### src/rtl/hamming_serial_rx.sv
// Hamming(7,4) serial receiver: 2-flop input synchronizer, framed
// deserializer (start, c0..c6 LSB first, stop), single-error correction,
// valid/ready output stage with overrun detection and a saturating count
// of corrected words.
module hamming_serial_rx #(
    parameter int unsigned CLKS_PER_BIT = 4,
    parameter int unsigned CNT_W        = 8
) (
    input  logic             clk,
    input  logic             rst,
    input  logic             serial_in,
    output logic [3:0]       data_out,
    output logic [2:0]       syndrome,
    output logic             data_valid,
    input  logic             data_ready,
    output logic             frame_err,
    output logic             overrun,
    output logic [CNT_W-1:0] corr_count
);

    localparam int unsigned CW = $clog2(CLKS_PER_BIT);

    typedef enum logic [1:0] {IDLE, START, DATA, STOP} state_t;

    state_t        state_q, state_d;
    logic          sync1, line;
    logic [CW-1:0] cnt;
    logic [2:0]    bit_idx;
    logic [6:0]    code;
    logic          armed;
    logic          commit_pend;
    logic          half_tick, full_tick;
    logic          cnt_clr, shift_en, stop_good, stop_bad;
    logic [2:0]    syn;
    logic [6:0]    flip, fixed;

    assign half_tick = (cnt == CW'(CLKS_PER_BIT / 2 - 1));
    assign full_tick = (cnt == CW'(CLKS_PER_BIT - 1));

    // Two-flop synchronizer, reset to the idle (high) line level
    always_ff @(posedge clk) begin
        if (rst) begin
            sync1 <= 1'b1;
            line  <= 1'b1;
        end else begin
            sync1 <= serial_in;
            line  <= sync1;
        end
    end

    // FSM state register
    always_ff @(posedge clk) begin
        if (rst) state_q <= IDLE;
        else     state_q <= state_d;
    end

    // FSM next-state logic
    always_comb begin
        state_d = state_q;
        case (state_q)
            IDLE:  if (armed && !line) state_d = START;
            START: if (half_tick) state_d = line ? IDLE : DATA;
            DATA:  if (full_tick && bit_idx == 3'd6) state_d = STOP;
            STOP:  if (full_tick) state_d = IDLE;
            default: state_d = IDLE;
        endcase
    end

    // FSM outputs: counter clear and mid-bit sample strobes
    always_comb begin
        cnt_clr   = 1'b0;
        shift_en  = 1'b0;
        stop_good = 1'b0;
        stop_bad  = 1'b0;
        case (state_q)
            IDLE:  cnt_clr = 1'b1;
            START: cnt_clr = half_tick;
            DATA: begin
                cnt_clr  = full_tick;
                shift_en = full_tick;
            end
            STOP: begin
                cnt_clr   = full_tick;
                stop_good = full_tick && line;
                stop_bad  = full_tick && !line;
            end
            default: cnt_clr = 1'b1;
        endcase
    end

    // Bit timing, deserializer and re-arm tracking after a framing error
    always_ff @(posedge clk) begin
        if (rst) begin
            cnt         <= '0;
            bit_idx     <= '0;
            code        <= '0;
            armed       <= 1'b1;
            commit_pend <= 1'b0;
        end else begin
            cnt         <= cnt_clr ? '0 : cnt + CW'(1);
            commit_pend <= stop_good;
            if (state_q == START) bit_idx <= '0;
            if (shift_en) begin
                code[bit_idx] <= line;
                bit_idx       <= bit_idx + 3'd1;
            end
            if (stop_bad)  armed <= 1'b0;
            else if (line) armed <= 1'b1;
        end
    end

    // Syndrome and single-bit correction of the received codeword
    always_comb begin
        syn[0] = code[0] ^ code[2] ^ code[4] ^ code[6];
        syn[1] = code[1] ^ code[2] ^ code[5] ^ code[6];
        syn[2] = code[3] ^ code[4] ^ code[5] ^ code[6];
        flip   = '0;
        for (int unsigned i = 0; i < 7; i++)
            flip[i] = (syn == 3'(i + 1));
        fixed = code ^ flip;
    end

    // Output stage: commit one cycle after the stop sample, handshake, overrun, counter
    always_ff @(posedge clk) begin
        if (rst) begin
            data_out   <= '0;
            syndrome   <= '0;
            data_valid <= 1'b0;
            frame_err  <= 1'b0;
            overrun    <= 1'b0;
            corr_count <= '0;
        end else begin
            frame_err <= stop_bad;
            overrun   <= 1'b0;
            if (commit_pend) begin
                // Output slot is free if empty or being drained on this same edge
                if (!data_valid || data_ready) begin
                    data_out   <= {fixed[6], fixed[5], fixed[4], fixed[2]};
                    syndrome   <= syn;
                    data_valid <= 1'b1;
                end else begin
                    overrun <= 1'b1;
                end
                if (syn != '0 && corr_count != '1)
                    corr_count <= corr_count + CNT_W'(1);
            end else if (data_valid && data_ready) begin
                data_valid <= 1'b0;
            end
        end
    end

endmodule

### config.mk
export PLATFORM = asap7
export DESIGN_NAME = hamming_serial_rx
export DESIGN_NICKNAME = d
export VERILOG_FILES = /design/src/rtl/hamming_serial_rx.sv
export SDC_FILE = /design/constraint.sdc
export NUM_CORES = 1
export LEC_CHECK = 0
export BUFFER_PORTS_ARGS = -buffer_cell BUFx4_ASAP7_75t_R
export CAP_MARGIN = 20
export CORE_ASPECT_RATIO = 0.75
export CORE_UTILIZATION = 58
export CORNER = TC
export DETAILED_ROUTE_END_ITERATION = 7
export GPL_TIMING_DRIVEN = 0
export PLACE_DENSITY = 0.8
export SYNTH_ARGS = -nofsm -noshare
export SYNTH_HDL_FRONTEND = slang
export SYNTH_SLANG_ARGS = --single-unit
### constraint.sdc
# times in ps, capacitances in fF
create_clock -name clk -period 295 [get_ports clk]
set_input_delay 59 -clock clk [delete_from_list [all_inputs] [get_ports clk]]
set_output_delay 59 -clock clk [all_outputs]
set_load 2 [all_outputs]
==> results of run 1 <==
[area by class of cell]
class	instances	area, um2
Multi-Input combinational cell	131	14.5
Clock buffer	7	0.598
Timing Repair Buffer	20	2.04
Sequential cell	36	10.5
Inverter	33	1.44
Fill cell	246	13.3
Clock inverter	1	0.0729
Tap cell	42	1.22
Buffer	8	0.744
[worst max-delay path, delay by kind of cell, from the launching register on]
family                    cells  cell delay [ps]
DFF                           1               82
xor gates and xnor gates      2               76
AOI/OAI and AO/OA             2               45
and+or+nand+nor               1               40
buffers and inverters         1               24
[registers in the layout (all words and copies together), names as in the netlist]
signal       flops
corr_count       8
cnt              2
sync1            1
syndrome         3
frame_err        1
line             1
overrun          1
state_q          2
data_valid       1
code             7
commit_pend      1
bit_idx          3
armed            1
data_out         4
[Yosys cell counts (all sizes together)]
cell type / count / area [um2]
DFFHQN: 36 / 10.5
INV: 33 / 1.44
OR3: 17 / 1.49
OA211: 14 / 1.63
NAND2: 12 / 1.05
XNOR2: 12 / 2.01
AND3: 10 / 0.889
OA21: 9 / 0.919
BUF: 8 / 0.744
NOR2: 8 / 0.700
OAI21: 8 / 0.933
OR4: 8 / 0.816
OR2: 6 / 0.525
AO21: 4 / 0.350
AOI211: 4 / 0.700
AOI21: 4 / 0.467
NOR3: 3 / 0.481
XOR2: 3 / 0.481
AND2: 2 / 0.175
AND4: 2 / 0.204
OR5: 2 / 0.233
AND5: 1 / 0.117
AO221: 1 / 0.146
OA22: 1 / 0.146
[layer usage]
layer | routed length (um) | vias to the layer above
M1 | - | 752
M2 | 194 | 1007
M3 | 203 | 75
M4 | 29 | 23
M5 | 16 | 0
M6 | 0 | 0
M7 | 0 | -
[where the power goes]
part	total (W)	switching [W]	leakage, nW	internal (W)
combinational	0.00000828	0.00000513	23.1	0.00000313
sequential	0.000145	0.00000114	7.87	0.000144
clock	0.0000799	0.0000490	0.691	0.0000309
[cell families (layout without fill, tap and decap cells)]
group	Yosys count	in the layout
buffers and inverters	41	69
AO/OA/AOI/OAI	45	45
flip-flops	36	36
AND/OR/NAND/NOR	71	71
XOR/XNOR	15	15
[metrics by stage]
stage               worst slack [ps]  cell area, um2  hold WS, ps  utilization [%]
finish                          10.6            31.1         27.6             70.0
global route                    1.54            31.1         23.3             70.0
CTS                             11.8            31.1         26.8             70.0
detailed placement              18.4            30.4         47.2             68.5
global placement                19.2            30.4         46.4             68.5
floorplan                       31.0            27.1         45.7                -
[worst paths after layout]
kind	startpoint	end	slack, ps
setup / recovery	code[4]$_SDFFE_PP0P_	corr_count[7]$_SDFFE_PP0P_	11
hold / removal	data_ready	overrun$_SDFF_PP0_	28
setup reg to reg	code[4]$_SDFFE_PP0P_	corr_count[7]$_SDFFE_PP0P_	11
hold reg to reg	sync1$_SDFF_PP1_	line$_SDFF_PP1_	46
==> results.md, run 1 <==
* Leakage power at 31.7 nW
* Yosys warnings at 1
* Post-CTS sizing at 0
* Max incr delay on CP at 82 ps
* Commonest non-fill, non-tap cells in the layout: DFFHQNx1 (36), INVx1 (33), BUFx4 (20)
* Worst Tran Pin Value at 66.7 ps
* Seq/Total Area, Yosys at 38.7%
* Crit Path Max Fanout at 10
* CP endpoint kind: register
* Simple logic cell fraction of the synthesized area at 24.6%
* Largest net degree at the start of global routing at 12
* Hold path depth at 3
* Worst skew pair latency at 53 ps
* Highest clock rate at 3520 MHz
* Clock skew at 4.67 ps
* Startpoint Class: register
* Die Span Y at 7.92 um
* DRT antenna net count at 0
* Slew headroom at 79.2%
* Cell Chain, Critical Path: XNOR2x1, XNOR2x1, OA21x2, BUFx6f, OR4x1, AOI21x1
* Reg clk slew, reported paths at 35 ps
* Drt via density at 6.68
* Port Buf Inserts at 20
* Setup TNS at 0 ps
* Num Clock Sinks at 36
* Hold_buf cts at 0
* Layout area overhead at 14.5%
* Diode count at 0
* Net count after synthesis at 212
* Final period util at 96.4%
* HPWL after DPL at 332 um
* Critical path required time at 333 ps
* M4 Resource Use GR at 3.41%
* First-pass GRT wire length at 756 um
* Wirelength per Cell at 1.60 um
* Vias in the first global route at 1,730
* RSZ-0062 raised after global routing: false
* GPL Wtd Cong at 0.515
* Largest family of logic cells by synthesized area: simple AND/OR/NAND/NOR gates
* Global Route M2 Usage at 16.9%
* CTS Buf Count at 5
* Most common cell after layout, fill and taps aside: DFFHQNx1
* Grt peak-use layer: M2
* Synth Area per Inst at 0.131 um2
* Non-Filler Instances at 278
* Critical Path AT at 323 ps
* Final Hold Fails at 0
* DR pass1 iterations at 4
* Placed cell count at 270
* Final setup viols at 0
* TritonCTS clock tree: built
* Placement Rows at 21
* GRT M3 Usage at 14.4%
* Power Density at 7510 nW/um2
* Total Wirelength at 444 um
* Distinct cells, synth at 28
* Min-Delay Path Class: in -> reg
* Core area at 44.4 um2
* Initial Utilization at 61.1%
* Share of cells above drive strength 1 at 33.1%
* Post-synthesis xor/xnor area fraction at 9.18%
* Overall Global Routing Usage at 7.65%
* Grt total ovfl at 0
* Synthesized instance count at 208
* Iter 0 DRT Violations at 6
* Total power at 0.000233 W
* CP max stage cell: DFFHQNx1
* Fin. max-slew vios at 0
* Routed vias at 1,857
* Nets at 239
* IO Count at 22
* Compound-Gate Fraction of Synth Area at 19.5%
* Area share of fa/ha/maj cells after synthesis at 0%
* Setup Buffers After CTS at 0
* Post-Syn Area at 27.1 um2
* Maxcap violations at 0
* Synthesized flop and latch total at 36
* CTS root buf: BUFx2
* Die area at 78.4 um2
* Die width at 9.90 um
* Status: finished clean
* Remaining DRCs at 0
* # H-tree levels at 2
* Peak VDD IR at 2700 uV
* Most frequent CP cell: XNOR2x1
* WS Path Type: reg -> reg
* Worst reg2reg path depth at 6
* CTS max path bufs at 2
* Crit path time final at 284 ps
Power figures use the tool's default switching activity.
==> inputs of run 2 (changes only) <==
--- a/config.mk
+++ b/config.mk
@@ -13,6 +13,7 @@
 export DETAILED_ROUTE_END_ITERATION = 7
 export GPL_TIMING_DRIVEN = 0
 export PLACE_DENSITY = 0.8
+export REMOVE_ABC_BUFFERS = 1
 export SYNTH_ARGS = -nofsm -noshare
 export SYNTH_HDL_FRONTEND = slang
 export SYNTH_SLANG_ARGS = --single-unit
==> results.md, run 2 (synthesis results as in run 1) <==
* Crit Path Max Fanout at 9
* Status: finished clean
* Biggest register: corr_count
* Die area at 78.4 um2
* Worst Tran Pin Value at 151 ps
* Worst setup startpoint: code[6]$_SDFFE_PP0P_
* CTS max path bufs at 2
* Net switching power at 0.0000571 W
* Switch share at 25.3%
* Most frequent CP cell: XNOR2x1
* Iter 0 DRT Violations at 22
* Leakage power at 32.0 nW
* Final Hold Fails at 0
* Final period util at 95.9%
* Routed vias at 1,888
* Clock group share of total power at 32.2%
* Commonest non-fill, non-tap cells in the layout: DFFHQNx1 (34), INVx1 (33), BUFx4 (21)
* Die width at 9.90 um
* Startpoint Class: register
* Hold path depth at 3
* Worst skew pair latency at 53 ps
* Reg-to-reg setup timing slack at 12 ps
* WS Path Type: reg -> reg
* CTS root buf: BUFx2
* Core area at 44.4 um2
* Fin. max-slew vios at 0
* Clock skew at 4.71 ps
* Max incr delay on CP at 82 ps
* Final hold slack at 28.4 ps
* Power Density at 7250 nW/um2
* Drt via density at 6.77
* Crit Reg-Reg Startpoint: code[6]$_SDFFE_PP0P_
* Port Buf Inserts at 21
* Placement Rows at 21
* Layout area overhead at 14.5%
* CTS Buf Count at 5
* Nets at 240
* Critical Path AT at 334 ps
* Worst Hold Launch: data_ready
* Vias in the first global route at 1,680
* Initial Utilization at 61.1%
* Reg clk slew, reported paths at 36 ps
* RSZ-0062 raised after global routing: false
* Reg power frac at 64.4%
* Largest net degree at the start of global routing at 24
* Worst path bufs/invs at 0
* TritonCTS clock tree: built
* Setup TNS at 0 ps
* Share of cells above drive strength 1 at 34.2%
* Slew headroom at 52.7%
* Highest clock rate at 3530 MHz
* Reg2reg end: corr_count[6]$_SDFFE_PP0P_
* Worst reg2reg path depth at 5
* First-pass GRT wire length at 722 um
* # H-tree levels at 2
* Total Wirelength at 440 um
* Hold EP: overrun$_SDFF_PP0_
* Die Span Y at 7.92 um
* Pint at 0.000168 W
* IO Count at 22
* Max reg flops at 8
* Cell Chain, Critical Path: XNOR2x1, XNOR2x1, OA21x2, OR5x1, OA211x2
* Critical path required time at 346 ps
* Comb pwr share at 3.5%
* Crit path time final at 283 ps
* Wirelength per Cell at 1.58 um
* Grt total ovfl at 0
* CP delay by family, top: flip-flops
* Num Clock Sinks at 36
* Final setup viols at 0
* Min-Delay Path Class: in -> reg
* Top Registers: corr_count (8), code (7), data_out (4)
* Fillers at 244
* GPL Wtd Cong at 0.534
* Overall Global Routing Usage at 7.21%
* Maxcap violations at 0
* HPWL after DPL at 312 um
* DRT antenna net count at 0
* CP max stage cell: DFFHQNx2
* Diode count at 0
* Remaining DRCs at 0
* Most common cell after layout, fill and taps aside: DFFHQNx1
* Peak VDD IR at 2930 uV
* DR pass1 iterations at 3
* CP endpoint kind: register
[run 2: changes by cell type in the layout (fill, tap and decap cells not counted)]
cell and delta:
INVx3 +2, DFFHQNx1 -2, BUFx2 -5, BUFx6f -2, BUFx4 +1, BUFx3 +7
DFFHQNx2 +2, BUFx4f -2
[run 2: metal layers]
layer	track usage [%]	routed length [um]	vias up
M6	0	0	0
M7	0	0	-
M2	16.1	180	1017
M4	2.43	33	19
M5	2.70	14	0
M3	14.0	213	98
M1	-	-	754
[run 2: timing repair]
action / CTS / global route
setup buffers: 0 / 8
resized for setup: 0 / 2
setup endpoints to repair: 0 / 1
hold buffers: 0 / 0
[run 2: worst max path at each step]
| stage | cells past startpoint | end |
|---|---|---|
| final | 5 | corr_count[6]$_SDFFE_PP0P_ |
| after global routing | 5 | corr_count[6]$_SDFFE_PP0P_ |
| after CTS | 5 | corr_count[6]$_SDFFE_PP0P_ |
| after detailed placement | 5 | corr_count[6]$_SDFFE_PP0P_ |
| after global placement | 5 | corr_count[6]$_SDFFE_PP0P_ |
| after floorplan | 5 | corr_count[6]$_SDFFE_PP0P_ |
[run 2: tightest hold or removal path, cell delays in order]
cell	delay (ps)
BUFx4	20
OR4x1	16
INVx1	7
[run 2: area by class of cell]
| cell class | count | area [um2] | share of cell area, % |
|---|---|---|---|
| clock buffers | 5 | 0.365 | 1.17 |
| repair buffers | 29 | 2.84 | 9.15 |
| well taps | 42 | 1.22 | 3.94 |
| multi-input cells | 131 | 14.5 | 46.5 |
| inverters | 33 | 1.44 | 4.64 |
| flip-flops and latches | 36 | 10.5 | 33.9 |
| clock inverters | 3 | 0.219 | 0.704 |
[run 2: power by group through the flow]
stage / registers, W / logic [W] / clock network (W)
floorplan: 0.000152 / 0.00000448 / 0
global placement: 0.000152 / 0.00000755 / 0
detailed placement: 0.000152 / 0.00000772 / 0
CTS: 0.000145 / 0.00000775 / 0.0000733
global route: 0.000145 / 0.00000822 / 0.0000772
finish: 0.000145 / 0.00000782 / 0.0000725
[run 2: through the flow]
step | setup slack (ps) | instance area (um2) | total power [W] | cells | utilization, %
floorplan | 24.4 | 26.4 | 0.000156 | 200 | -
detailed placement | 8.27 | 29.8 | 0.000159 | 263 | 67.1
CTS | 3.08 | 30.4 | 0.000226 | 271 | 68.4
global route | 6.10 | 31.1 | 0.000231 | 279 | 70.0
global placement | 12.2 | 29.8 | 0.000159 | 263 | 67.1
finish | 12.1 | 31.1 | 0.000225 | 279 | 70.0
==> inputs of run 3 (changes only) <==
--- a/config.mk
+++ b/config.mk
@@ -8,11 +8,12 @@
 export BUFFER_PORTS_ARGS = -buffer_cell BUFx4_ASAP7_75t_R
 export CAP_MARGIN = 20
 export CORE_ASPECT_RATIO = 0.75
-export CORE_UTILIZATION = 58
+export CORE_UTILIZATION = 53
 export CORNER = TC
+export CTS_CLUSTER_SIZE = 20
 export DETAILED_ROUTE_END_ITERATION = 7
 export GPL_TIMING_DRIVEN = 0
-export PLACE_DENSITY = 0.8
+export PLACE_DENSITY = 0.77
 export REMOVE_ABC_BUFFERS = 1
 export SYNTH_ARGS = -nofsm -noshare
 export SYNTH_HDL_FRONTEND = slang
==> constraint.sdc (replaced) <==
# times in ps, capacitances in fF
create_clock -name clk -period 250 [get_ports clk]
set_input_delay 50 -clock clk [delete_from_list [all_inputs] [get_ports clk]]
set_output_delay 50 -clock clk [all_outputs]
set_load 2 [all_outputs]
==> results.md, run 3 (synthesis results as in run 1) <==
* Commonest non-fill, non-tap cells in the layout: DFFHQNx1 (33), INVx1 (32), BUFx4 (21)
* Vias in the first global route at 1,667
* Switch share at 23.2%
* Iter 0 DRT Violations at 18
* DR pass1 iterations at 2
* Drt via density at 6.36
* Die Span Y at 8.20 um
* Crit path time final at 266 ps
* Diode count at 0
* CTS max path bufs at 2
* Min-Delay Path Class: in -> reg
* Worst path bufs/invs at 0
* IO Count at 22
* Largest net degree at the start of global routing at 24
* CTS root buf: BUFx2
* Clock skew at 5.28 ps
* CP delay by family, top: XOR/XNOR gates
* Most frequent CP cell: XOR2x2
* Reg power frac at 62.4%
* Overall Global Routing Usage at 6.53%
* Placed cell count at 265
* Comb pwr share at 3.6%
* CP Depth at 5
* Grt peak-use layer: M2
* CTS Buf Count at 5
* Worst skew pair latency at 53 ps
* Pint at 0.000210 W
* Crit Path Max Fanout at 5
* Global Route M2 Usage at 15.2%
* Power Density at 8460 nW/um2
* Maxcap violations at 0
* Critical path required time at 290 ps
* Leakage power at 34.7 nW
* Worst Tran Pin Value at 148 ps
* Net switching power at 0.0000635 W
* Placement Rows at 22
* Failing checks: negative setup slack
* # H-tree levels at 2
* Final setup viols at 8
* Worst reg2reg path depth at 5
* Routed vias at 1,863
* RSZ-0062 raised after global routing: true
* Max incr delay on CP at 81 ps
* HPWL after DPL at 296 um
* Cell Chain, Critical Path: XOR2x2, XNOR2x2, OR3x1, XOR2x2, OA211x2
* Hold EP: overrun$_SDFF_PP0_
* Final hold slack at 21.4 ps
* Wirelength per Cell at 1.45 um
* TritonCTS clock tree: built
* Most common cell after layout, fill and taps aside: DFFHQNx1
* Max reg flops at 8
* Reg-to-reg setup timing slack at -16 ps
* CP max stage cell: DFFHQNx2
* Post-layout worst setup margin at -16.4 ps
* Slew headroom at 53.9%
* Initial Utilization at 55.7%
* Clock group share of total power at 33.9%
* GRT M3 Usage at 12.2%
* GPL Wtd Cong at 0.496
* CP endpoint kind: register
* Biggest register: corr_count
* Share of cells above drive strength 1 at 38.6%
* Worst Hold Launch: data_ready
* Top Registers: corr_count (8), code (7), data_out (4)
* First-pass GRT wire length at 726 um
* Critical Path AT at 306 ps
* Port Buf Inserts at 21
* Reg clk slew, reported paths at 35 ps
* Remaining DRCs at 0
* Hold path depth at 3
* Die area at 84.1 um2
* Final period util at 107%
* DRT antenna net count at 0
* Startpoint Class: register
* Final Hold Fails at 0
* Die width at 10.3 um
* Non-Filler Instances at 293
* Fin. max-slew vios at 0
* Reg2reg end: data_out[1]$_SDFFE_PP0P_
* Layout area overhead at 19.1%
* Core area at 48.8 um2
* WS Path Type: reg -> reg
* Grt total ovfl at 0
* Num Clock Sinks at 36
* Total Wirelength at 424 um
* Status: complete, but fails checks
* Total power at 0.000274 W
* Nets at 252
* M4 Resource Use GR at 2.29%
* Crit Reg-Reg Startpoint: code[6]$_SDFFE_PP0P_
* Highest clock rate at 3750 MHz
* Peak VDD IR at 3440 uV
[run 3: changes by cell type in the layout (fill, tap and decap cells not counted), sizes merged]
cell	delta
BUF	+13
INV	-2
OA21	+1
[run 3: worst max-delay path by stage]
stage / start / endpoint / slack, ps
floorplan: code[4]$_SDFFE_PP0P_ / corr_count[6]$_SDFFE_PP0P_ / -21
detailed placement: code[4]$_SDFFE_PP0P_ / corr_count[6]$_SDFFE_PP0P_ / -36
global route: code[6]$_SDFFE_PP0P_ / data_out[1]$_SDFFE_PP0P_ / -21
finish: code[6]$_SDFFE_PP0P_ / data_out[1]$_SDFFE_PP0P_ / -16
CTS: code[6]$_SDFFE_PP0P_ / data_out[1]$_SDFFE_PP0P_ / -17
global placement: code[4]$_SDFFE_PP0P_ / corr_count[6]$_SDFFE_PP0P_ / -35
[run 3: what timing repair did]
item,CTS,global route
pin swaps,12,10
cloned,1,0
setup endpoints to repair,15,14
resized for setup,3,2
hold buffers,0,0
setup buffers,15,4
[run 3: worst reg2reg max path: cells and delay by family, from the launching register on]
kind / cells / stage delay, ps
compound gates: 1 / 24
xor+xnor: 3 / 116
flops: 1 / 81
simple gates: 1 / 31
[run 3: cell type report]
type,instances,area [um2]
inverter,33,1.46
sequential,36,10.5
multi-input combinational,132,14.6
timing repair buffer,40,3.81
fill,238,16.4
clock inverter,1,0.0729
tap,44,1.28
clock buffer,7,0.598
[run 3: metrics by stage]
stage / setup WS [ps] / TNS [ps] / utilization (%) / area, um2
2_1_floorplan: -20.6 / -77.8 / - / 26.4
3_3_place_gp: -35.2 / -241 / 61.2 / 29.8
3_5_place_dp: -36.3 / -265 / 61.2 / 29.8
4_1_cts: -17.0 / -70.5 / 65.6 / 32.0
5_1_grt: -21.0 / -143 / 66.3 / 32.3
6_report: -16.4 / -78.8 / 66.3 / 32.3
[run 3: power groups by stage]
stage	sequential, W	clock [W]	combinational, W
3_5_place_dp	0.000179	0	0.00000902
3_3_place_gp	0.000179	0	0.00000898
5_1_grt	0.000171	0.0000995	0.0000105
4_1_cts	0.000171	0.0000943	0.00000995
2_1_floorplan	0.000179	0	0.00000528
6_report	0.000171	0.0000929	0.00000992
[run 3: metal layers]
metal  vias to the layer above  routed length [um]
M3                          99                 198
M5                           0                   8
M6                           0                   0
M2                         970                 184
M1                         781                   -
M7                           -                   0
M4                          13                  32
